===== src/rtl/free_list_pkg.sv =====
// Shared types and sizing for the rename free list.
// Tags, pointers and the ROB<->FL bundles live here.
package free_list_pkg;

  localparam int NUM_SUPER = 2;
  localparam int NUM_PR    = 64;
  localparam int NUM_FL    = NUM_PR - 32;
  localparam int NUM_ROB   = 32;

  localparam int AR_W  = 5;
  localparam int PR_W  = $clog2(NUM_PR);
  localparam int ROB_W = $clog2(NUM_ROB);
  localparam int IDX_W = $clog2(NUM_FL);
  localparam int PTR_W = IDX_W + 1;

  typedef logic [AR_W-1:0]  ar_t;
  typedef logic [PR_W-1:0]  pr_t;
  typedef logic [ROB_W-1:0] rob_t;
  typedef logic [PTR_W-1:0] ptr_t;

  localparam ar_t  ZERO_REG  = ar_t'(31);
  localparam pr_t  ZERO_PR   = pr_t'(31);
  localparam ptr_t SUPER_CNT = ptr_t'(NUM_SUPER);

  typedef struct packed {
    logic [NUM_SUPER-1:0] retire_en;
    ar_t [NUM_SUPER-1:0]  dest_idx;
    pr_t [NUM_SUPER-1:0]  Told_idx;
  } ROB_FL_OUT_t;

  typedef struct packed {
    logic                FL_valid;
    pr_t [NUM_SUPER-1:0] T_idx;
  } FL_ROB_OUT_t;

  function automatic ptr_t ptr_add(ptr_t p, logic b);
    return p + ptr_t'(b);
  endfunction

endpackage


===== src/rtl/free_list_if.sv =====
// Dispatch / retire / rollback bundle between the
// rename stage (master) and the free list (slave).
interface free_list_if;
  import free_list_pkg::*;

  logic                 dispatch_en;
  ar_t [NUM_SUPER-1:0]  dispatch_dest_idx;
  rob_t [NUM_SUPER-1:0] ROB_idx;
  logic [NUM_SUPER-1:0] retire_en;
  ar_t [NUM_SUPER-1:0]  retire_dest_idx;
  pr_t [NUM_SUPER-1:0]  Told_idx;
  logic                 rollback_en;
  rob_t                 ROB_rollback_idx;
  logic                 FL_valid;
  pr_t [NUM_SUPER-1:0]  T_idx;

  modport master (
    output dispatch_en, dispatch_dest_idx, ROB_idx,
    output retire_en, retire_dest_idx, Told_idx,
    output rollback_en, ROB_rollback_idx,
    input  FL_valid, T_idx
  );

  modport slave (
    input  dispatch_en, dispatch_dest_idx, ROB_idx,
    input  retire_en, retire_dest_idx, Told_idx,
    input  rollback_en, ROB_rollback_idx,
    output FL_valid, T_idx
  );

endinterface


===== src/rtl/free_list_checkpoint.sv =====
// Per-ROB-entry snapshot of the free-list head pointer.
// Later write ports win when two slots hit the same entry.
module fl_checkpoint
  import free_list_pkg::*;
(
  input  logic                 clock,
  input  logic                 reset,
  input  logic [NUM_SUPER-1:0] we,
  input  rob_t [NUM_SUPER-1:0] waddr,
  input  ptr_t [NUM_SUPER-1:0] wdata,
  input  rob_t                 raddr,
  output ptr_t                 rdata
);

  ptr_t cp_q [NUM_ROB];
  ptr_t cp_d [NUM_ROB];

  always_comb begin
    cp_d = cp_q;
    for (int i = 0; i < NUM_SUPER; i++) begin
      if (we[i]) cp_d[waddr[i]] = wdata[i];
    end
  end

  assign rdata = cp_q[raddr];

  always_ff @(posedge clock) begin
    if (reset) begin
      for (int i = 0; i < NUM_ROB; i++) cp_q[i] <= '0;
    end else begin
      cp_q <= cp_d;
    end
  end

endmodule


===== src/rtl/free_list.sv =====
// Circular free list of physical tags with combinational
// allocation, in-order refill on retire and ROB checkpoints.
module free_list
  import free_list_pkg::*;
(
  input  logic       clock,
  input  logic       reset,
  input  logic       en,
  free_list_if.slave fl_if
);

  pr_t  fl_q [NUM_FL];
  pr_t  fl_d [NUM_FL];
  ptr_t head_q, head_d;
  ptr_t tail_q, tail_d;
  ptr_t count;
  ptr_t cp_rd;
  ptr_t [NUM_SUPER-1:0] post;
  logic [NUM_SUPER-1:0] nz;
  logic [NUM_SUPER-1:0] push;
  logic [NUM_SUPER-1:0] cp_we;
  logic [PTR_W:0]       npush;
  logic                 accept;
  logic                 overflow;

  ROB_FL_OUT_t rob_in;
  FL_ROB_OUT_t fl_out;

  assign rob_in = '{
    retire_en: fl_if.retire_en,
    dest_idx:  fl_if.retire_dest_idx,
    Told_idx:  fl_if.Told_idx
  };

  assign count = tail_q - head_q;

  // Zero-reg dests take ZERO_PR and do not consume a slot.
  always_comb begin
    ptr_t off;
    fl_out = '0;
    fl_out.FL_valid = (count >= SUPER_CNT)
                   && !fl_if.rollback_en;
    off = head_q;
    for (int i = 0; i < NUM_SUPER; i++) begin
      nz[i] = fl_if.dispatch_dest_idx[i] != ZERO_REG;
      fl_out.T_idx[i] = nz[i] ? fl_q[off[IDX_W-1:0]]
                              : ZERO_PR;
      off = ptr_add(off, nz[i]);
      post[i] = off;
    end
  end

  assign accept = en && fl_if.dispatch_en
               && fl_out.FL_valid;
  assign cp_we  = {NUM_SUPER{accept}};

  always_comb begin
    head_d = head_q;
    if (en && fl_if.rollback_en) head_d = cp_rd;
    else if (accept) head_d = post[NUM_SUPER-1];
  end

  always_comb begin
    ptr_t wp;
    fl_d  = fl_q;
    npush = '0;
    wp    = tail_q;
    for (int i = 0; i < NUM_SUPER; i++) begin
      push[i] = en && rob_in.retire_en[i]
             && (rob_in.dest_idx[i] != ZERO_REG);
      if (push[i]) fl_d[wp[IDX_W-1:0]] = rob_in.Told_idx[i];
      wp    = ptr_add(wp, push[i]);
      npush = npush + (PTR_W+1)'(push[i]);
    end
    tail_d = wp;
  end

  assign overflow = ({1'b0, count} + npush)
                  > (PTR_W+1)'(NUM_FL);

  fl_checkpoint u_cp (
    .clock (clock),
    .reset (reset),
    .we    (cp_we),
    .waddr (fl_if.ROB_idx),
    .wdata (post),
    .raddr (fl_if.ROB_rollback_idx),
    .rdata (cp_rd)
  );

  assign fl_if.FL_valid = fl_out.FL_valid;
  assign fl_if.T_idx    = fl_out.T_idx;

  always_ff @(posedge clock) begin
    if (reset) begin
      head_q <= '0;
      tail_q <= {1'b1, {IDX_W{1'b0}}};
      for (int i = 0; i < NUM_FL; i++)
        fl_q[i] <= pr_t'(NUM_PR - NUM_FL + i);
    end else begin
      head_q <= head_d;
      tail_q <= tail_d;
      fl_q   <= fl_d;
    end
  end

  a_no_overflow: assert property (
    @(posedge clock) disable iff (reset) !overflow
  );

endmodule


===== src/flat_wrapper.sv =====
// flat-port wrapper written by rule: the top's interface ports become plain ports
module free_list_flat import free_list_pkg::*;
  (clock, reset, en, fl_if_dispatch_en, fl_if_dispatch_dest_idx, fl_if_ROB_idx, fl_if_retire_en, fl_if_retire_dest_idx, fl_if_Told_idx, fl_if_rollback_en, fl_if_ROB_rollback_idx, fl_if_FL_valid, fl_if_T_idx);
  free_list_if fl_if_i ();
  input  logic clock;
  input  logic reset;
  input  logic en;
  input wire logic [$bits(fl_if_i.dispatch_en)-1:0] fl_if_dispatch_en;
  input wire logic [$bits(fl_if_i.dispatch_dest_idx)-1:0] fl_if_dispatch_dest_idx;
  input wire logic [$bits(fl_if_i.ROB_idx)-1:0] fl_if_ROB_idx;
  input wire logic [$bits(fl_if_i.retire_en)-1:0] fl_if_retire_en;
  input wire logic [$bits(fl_if_i.retire_dest_idx)-1:0] fl_if_retire_dest_idx;
  input wire logic [$bits(fl_if_i.Told_idx)-1:0] fl_if_Told_idx;
  input wire logic [$bits(fl_if_i.rollback_en)-1:0] fl_if_rollback_en;
  input wire logic [$bits(fl_if_i.ROB_rollback_idx)-1:0] fl_if_ROB_rollback_idx;
  output wire logic [$bits(fl_if_i.FL_valid)-1:0] fl_if_FL_valid;
  output wire logic [$bits(fl_if_i.T_idx)-1:0] fl_if_T_idx;
  assign fl_if_i.dispatch_en = fl_if_dispatch_en;
  assign fl_if_i.dispatch_dest_idx = fl_if_dispatch_dest_idx;
  assign fl_if_i.ROB_idx = fl_if_ROB_idx;
  assign fl_if_i.retire_en = fl_if_retire_en;
  assign fl_if_i.retire_dest_idx = fl_if_retire_dest_idx;
  assign fl_if_i.Told_idx = fl_if_Told_idx;
  assign fl_if_i.rollback_en = fl_if_rollback_en;
  assign fl_if_i.ROB_rollback_idx = fl_if_ROB_rollback_idx;
  assign fl_if_FL_valid = fl_if_i.FL_valid;
  assign fl_if_T_idx = fl_if_i.T_idx;
  free_list u_core (.clock(clock), .reset(reset), .en(en), .fl_if(fl_if_i));
endmodule

===== config.mk =====
export PLATFORM = asap7
export DESIGN_NAME = free_list_flat
export DESIGN_NICKNAME = d
export VERILOG_FILES = /design/src/rtl/free_list_pkg.sv /design/src/rtl/free_list_if.sv /design/src/rtl/free_list_checkpoint.sv /design/src/rtl/free_list.sv /design/src/flat_wrapper.sv
export SDC_FILE = /design/constraint.sdc
export NUM_CORES = 1
export LEC_CHECK = 0
export ABC_AREA = 1
export BUFFER_PORTS_ARGS = -buffer_cell BUFx2_ASAP7_75t_R
export CAP_MARGIN = 20
export CORE_AREA = 1 1 34.5 43
export CORNER = TC
export CTS_CLUSTER_SIZE = 16
export DETAILED_ROUTE_END_ITERATION = 8
export DIE_AREA = 0 0 35.5 44
export SLEW_MARGIN = 10
export SYNTH_ARGS = -nofsm -noshare
export SYNTH_HDL_FRONTEND = slang
export SYNTH_HIERARCHICAL = 1
export SYNTH_MINIMUM_KEEP_SIZE = 0
export SYNTH_SLANG_ARGS = --single-unit

===== constraint.sdc =====
# times in ps, capacitances in fF
create_clock -name clock -period 700 [get_ports clock]
set_input_delay 35 -clock clock [delete_from_list [all_inputs] [get_ports clock]]
set_output_delay 35 -clock clock [all_outputs]
set_load 2 [all_outputs]

==> out/qor.yml, run 1 <==
status: "finished, final reports clean"
final-hold-violation-count: 0
grt_start_max_net_pins: 103
slew_violations: 0
relSlewSlack_pct: 11.81
htreeDepth: 1
synth_top_cell_by_area: "DFFHQNx1"
core_um2: 1399
synth_top_area_share_pct: 23.73
p_per_area_nw_per_um2: 3423
dp_slack_ps: 107.6
r2r_cells: 11
cts_tree: "built"
numCtsBuffers: 28
grt.overflow.total: 0
grt_util_all_layers_pct: 10.53
synth_comb_area_leader: "simple AND/OR/NAND/NOR gates"
drcViolationCount: 0
cp-end-kind: "primary output"
hp-class: "in2reg"
vias: 36365
yosys-top-cells-area: "DFFHQNx1 24%, NAND2x1 15%, AOI21x1 13%"
die_h_um: 44
synth-simple-area-share_pct: 34.71
p_leak_uw: 0.4586
die-area_um2: 1562
yosys.cell_count.top_type: "NAND2x1"
ys_top_cells_by_count: "831 x NAND2x1, 533 x AOI21x1, 461 x INVx1, 433 x NOR2x1, 396 x DFFHQNx1"
fp.dieW_um: 35.50
clock_skew_ps: 11.36
vdd_ir_drop_max_mv: 2.171
antenna_left: 0
drv_cap: 0
timing.hold.ws_ps: 3.592
grt_pass1_vias: 31744
syn2layout_area_growth_pct: 1.948
fmax_mhz: 1472
dr.pass1.iters: 4
cp.arrival_ps: 644
synth_seq_cells: 396
layout.cells.non_filler: 4600
gp_congestion: 0.6177
synth-compound-area-share_pct: 31.03
tightest_slew_ps: 282.2
setup_tns_ps: 0
num_antenna_cells: 0
worstPathRequired_ps: 665
cts_sinks: 396
yosysSeqAreaShare_pct: 23.73
rsz0062_at_grt: "false"
worstSkewPairLatency_ps: 104
ys_types: 38
initial_core_util_pct: 34.78
clockBufferDepth: 3
yosys_most_used_dff: "DFFHQNx1"
synth-adder-area-share_pct: 0.04195
wl_per_cell_um: 3.087
synth_area_um2: 486.6
synth_xor_area_share_pct: 0.7252
layout_setup_ws_ps: 20.77
final_nets: 4245
syn_avg_cell_area_um2: 0.1128
min_period_over_period_pct: 97.03
ys_warn_count: 34
fp-row-count: 155
numPortBuffers: 66
syn_nets: 4368
drt-vias-per-instance: 7.905
dp_hpwl_um: 9386
syn-instance-count: 4313
cts_root_buf: "BUFx8"
period_minus_slack_ps: 679.2
post-place-cells: 4529
cp-start-kind: "flip-flop"
async_flop_share_pct: 0
cts.reportedPaths.clkPinSlew_ps: 15
crit_type: "reg2out"
grt_pass1_wl_um: 20150
drive_above_1_share_pct: 14.53
io-pin-count: 67
first_iter_violations: 569
whs_path_depth: 5
routed_wirelength_um: 14200
crit_fanout: 102
finalSetupViolCount: 0
final cells by class:
type | instances | area, µm²
Fill cell | 7013 | 902.8
Multi-Input combinational cell | 3124 | 323.6
Sequential cell | 396 | 115.5
Inverter | 495 | 22.32
Timing Repair Buffer | 145 | 12.63
Tap cell | 388 | 11.31
Clock buffer | 52 | 10.67
flip-flops by register name (all words and copies together), names as in the netlist:
signal and count:
u_core/u_cp/cp_q 192, u_core/head_q 6, u_core/tail_q 6, u_core/fl_q 192
metal layers:
layer | vias to the layer above | GRT usage, % | routed length [µm]
M1 | 13682 | - | -
M2 | 20577 | 23.64 | 5216
M3 | 1911 | 23.71 | 7508
M4 | 193 | 1.716 | 1165
M5 | 2 | 1.476 | 308
M6 | 0 | 0 | 1
M7 | - | 0 | 0
power breakdown:
group	internal (µW)	leakage, µW	switching (µW)
clock network	305	0.0158	265
logic	124	0.357	316
registers	681	0.0860	6.94
total	1110	0.459	588
cell usage in the layout, fill, tap and decap left out, types with 5 or more instances in the layout:
master and instances:
NAND2x2 44, NAND2x1 831, BUFx8 5, BUFx6f 8, INVx2 29, OA21x2 142, NAND3x1 70, NOR2x2 32
BUFx3 51, AOI21x1 533, AND3x1 192, BUFx2 103, AOI211x1 64, AND3x4 9, AOI22x1 50, BUFx16f 26
AO21x1 242, NOR3x1 8, NOR2x1 433, OR3x1 27, OAI21x1 292, AND2x2 87, INVx1 459, AND2x4 26
DFFHQNx1 394, XOR2x2 18
critical path, stage by stage (launching register included):
cell and delay [ps]:
DFFHQNx3 104, INVx3 26, BUFx8 65, NOR3x1 42
NOR2x1 25, BUFx10 52, NAND2x1 25, AOI21x1 18
OAI21x1 20, AOI21x1 24, NOR2x1 30, OAI21x1 22
BUFx2 25
stage by stage:
step           total power (µW)  instance area, µm²  util (%)
2_1_floorplan              1057               486.6         -
3_3_place_gp               1140               483.5     34.56
3_5_place_dp               1139               483.5     34.56
4_1_cts                    1693               495.4     35.42
5_1_grt                    1729               496.0     35.46
6_report                   1698               496.0     35.46
what timing repair did:
action                                 in CTS  in global routing
setup endpoints to repair                   0                  6
setup buffers                               0                  1
hold buffers                               17                  0
resized for setup                           0                  1
endpoints found under the hold margin      66                  0
path summary, 6_finish.rpt:
kind,start,to,slack (ps)
setup / recovery,u_core/head_q[0]$_SDFFE_PP0P_,fl_if_T_idx[10],21
hold / removal,en,u_core/head_q[2]$_SDFFE_PP0P_,4
setup reg to reg,u_core/head_q[1]$_SDFFE_PP0P_,u_core/u_cp/cp_q[104]$_SDFF_PP0_,100
hold reg to reg,u_core/fl_q[23]$_SDFF_PP1_,u_core/fl_q[23]$_SDFF_PP1_,54
kinds of logic (layout without fill, tap and decap cells):
logic type	Yosys count	in the layout
xor gates and xnor gates	22	22
buffers and inverters	793	692
adders and majority gates	1	1
AOI/OAI and AO/OA	1328	1328
DFF	396	396
and+or+nand+nor	1773	1773
Power figures use the tool's default switching activity.
==> run 2, diff against run 1 <==
--- a/config.mk
+++ b/config.mk
@@ -8,11 +8,14 @@
 export ABC_AREA = 1
 export BUFFER_PORTS_ARGS = -buffer_cell BUFx2_ASAP7_75t_R
 export CAP_MARGIN = 20
+export CELL_PAD_IN_SITES_DETAIL_PLACEMENT = 0
+export CELL_PAD_IN_SITES_GLOBAL_PLACEMENT = 1
 export CORE_AREA = 1 1 34.5 43
 export CORNER = TC
 export CTS_CLUSTER_SIZE = 16
 export DETAILED_ROUTE_END_ITERATION = 8
 export DIE_AREA = 0 0 35.5 44
+export PLACE_DENSITY = 0.71
 export SLEW_MARGIN = 10
 export SYNTH_ARGS = -nofsm -noshare
 export SYNTH_HDL_FRONTEND = slang
==> out/qor.yml, run 2 (synthesis results as in run 1) <==
grt_util_all_layers_pct: 10.84  # +0.31 points
numPortBuffers: 66  # unchanged
vdd_ir_drop_max_mv: 2.327  # +7.2%
tightest_slew_ps: 274.5  # -7.696 ps
cp_num_buf_inv: 4  # unchanged
cp-start-kind: "flip-flop"
final_nets: 4244  # -0.024%
grt_start_max_net_pins: 99  # -3.9%
die-area_um2: 1562  # unchanged
layout.cells.non_filler: 4590  # -0.22%
vias: 36369  # +0.011%
status: "finished, final reports clean"
drcViolationCount: 0  # unchanged
r2r_start: "u_core/head_q[0]$_SDFFE_PP0P_"
slew_violations: 0  # unchanged
cts_tree: "built"
setup_tns_ps: 0  # unchanged
crit_family: "buffers and inverters"
io-pin-count: 67  # unchanged
p_leak_uw: 0.4610  # +0.54%
post-place-cells: 4522  # -0.15%
fp.dieW_um: 35.50  # unchanged
cp_slowest_stage_delay_ps: 99  # -5 ps
gp_congestion: 0.6089  # -1.4%
first_iter_violations: 561  # -1.4%
worstPathRequired_ps: 665  # about the same
cp-end-kind: "primary output"
p_per_area_nw_per_um2: 3405  # -0.53%
fmax_mhz: 1457  # -1.1%
wl_per_cell_um: 3.176  # +2.9%
crit_fanout: 92  # -9.8%
num_antenna_cells: 0  # unchanged
worstSkewPairLatency_ps: 104  # about the same
min_period_over_period_pct: 98.07  # +1.0 points
final-hold-violation-count: 0  # unchanged
grt_pass1_vias: 31836  # +0.29%
hp-class: "in2reg"
nFillCells: 7043  # +0.43%
min_to: "u_core/tail_q[0]$_SDFF_PP0_"
relSlewSlack_pct: 14.22  # +2.4 points
largestRegisters: "u_core/fl_q (192), u_core/u_cp/cp_q (192)"
combPwrFrac_pct: 26.5  # +0.6 points
initial_core_util_pct: 34.78  # unchanged
internal-power_uw: 1103  # -0.61%
drive_above_1_share_pct: 14.33  # -0.20 points
crit_type: "reg2out"
fp-row-count: 155  # unchanged
grt_pass1_wl_um: 20640  # +2.4%
die_h_um: 44  # unchanged
antenna_left: 0  # unchanged
numCtsBuffers: 28  # unchanged
grt.overflow.total: 0  # unchanged
r2r_cells: 12  # +1
p_sw_share_pct: 34.79  # +0.17 points
finalSetupViolCount: 0  # unchanged
clock_skew_ps: 11.05  # -0.3096 ps
drt-vias-per-instance: 7.924  # +0.23%
design_area_um2: 496.9  # +0.18%
clkPwrFrac_pct: 32.9  # -0.7 points
cp.arrival_ps: 652  # +7 ps
holdCritStartpoint: "fl_if_retire_dest_idx[7]"
final_cell_mix: "831 x NAND2x1, 533 x AOI21x1, 459 x INVx1, 433 x NOR2x1, 394 x DFFHQNx1"
routed_wirelength_um: 14580  # +2.7%
cts_root_buf: "BUFx8"
dr.pass1.iters: 6  # +2
cts_sinks: 396  # unchanged
final_common_cell: "NAND2x1"
cts.reportedPaths.clkPinSlew_ps: 17  # about the same
whs_path_depth: 5  # unchanged
rsz0062_at_grt: "false"
regToRegSetupSlack_ps: 98  # -2 ps
r2r-end: "u_core/u_cp/cp_q[101]$_SDFF_PP0_"
p_sw_uw: 588.7  # +0.15%
period_minus_slack_ps: 686.5  # +7.270 ps
pwr-share-seq_pct: 40.6  # about the same
core_um2: 1399  # unchanged
placed_cell_area_um2: 483.4  # about the same
slowest_stage: "DFFHQNx3"
drv_cap: 0  # unchanged
dp_hpwl_um: 9613  # +2.4%
clockBufferDepth: 3  # unchanged
crit_chain: "INVx4 > NOR3x1 > BUFx3 > NOR2x1 > BUFx12f > NAND2x1 > AOI21x1 > OAI21x1 > AOI21x1 > NOR2x1 > OAI21x1 > BUFx2"
syn2layout_area_growth_pct: 2.130
htreeDepth: 1  # unchanged
## run 2: cell count changes in the layout (fill, tap and decap cells not counted), sizes merged
cell  change
BUF      -10
## run 2: timing repair
item	CTS	global route
hold buffers	16	0
endpoints found under the setup margin	0	6
setup buffers	0	4
hold endpoints to repair	86	0
gates resized for setup	0	2
## run 2: worst max-delay path by stage
stage                                  start                          endpoint  slack (ps)  cells past startpoint
6_report       u_core/head_q[0]$_SDFFE_PP0P_                    fl_if_T_idx[7]          14                     12
5_1_grt        u_core/head_q[0]$_SDFFE_PP0P_                    fl_if_T_idx[7]           1                     12
4_1_cts        u_core/head_q[0]$_SDFFE_PP0P_                    fl_if_T_idx[6]          14                     12
3_5_place_dp   u_core/head_q[0]$_SDFFE_PP0P_  u_core/u_cp/cp_q[101]$_SDFF_PP0_          97                     13
3_3_place_gp   u_core/head_q[0]$_SDFFE_PP0P_  u_core/u_cp/cp_q[101]$_SDFF_PP0_          97                     13
2_1_floorplan  u_core/head_q[0]$_SDFFE_PP0P_  u_core/u_cp/cp_q[120]$_SDFF_PP0_         194                     18
## run 2: stage by stage
step	util [%]	hold slack [ps]	power, µW	setup slack (ps)
2_1_floorplan	-	41.49	1057	193.9
3_3_place_gp	34.55	59.94	1142	96.96
3_5_place_dp	34.55	59.82	1143	96.67
4_1_cts	35.35	2.071	1684	14.23
5_1_grt	35.52	3.714	1726	1.185
6_report	35.52	9.442	1692	13.50
## run 2: power by group through the flow
| stage | logic, µW | registers [µW] | clock network, µW |
|---|---|---|---|
| floorplan | 352 | 705 | 0 |
| global placement | 434 | 709 | 0 |
| detailed placement | 434 | 709 | 0 |
| CTS | 437 | 688 | 559 |
| global route | 461 | 686 | 579 |
| finish | 449 | 687 | 556 |
## run 2: metal layers
| layer | share of wire [%] | wire, µm | global-route usage (%) |
|---|---|---|---|
| M2 | 37 | 5447 | 24.21 |
| M3 | 53 | 7742 | 24.40 |
| M4 | 7.7 | 1128 | 2.111 |
| M5 | 1.8 | 260 | 1.299 |
| M6 | 0.014 | 2 | 0 |
| M7 | 0 | 0 | 0 |
## run 2: area by class of cell
| cell class | count | area, µm² | area share [%] |
|---|---|---|---|
| clock buffer | 43 | 10.02 | 2.016 |
| inverter | 495 | 22.34 | 4.495 |
| multi-input combinational | 3124 | 323.6 | 65.12 |
| sequential | 396 | 115.5 | 23.25 |
| tap | 388 | 11.31 | 2.277 |
| timing repair buffer | 144 | 14.16 | 2.849 |
## run 2: worst min-delay path, stage by stage
cell and delay (ps):
BUFx2 13, AND2x2 17, AO21x1 29, NAND2x1 12
AND3x1 17
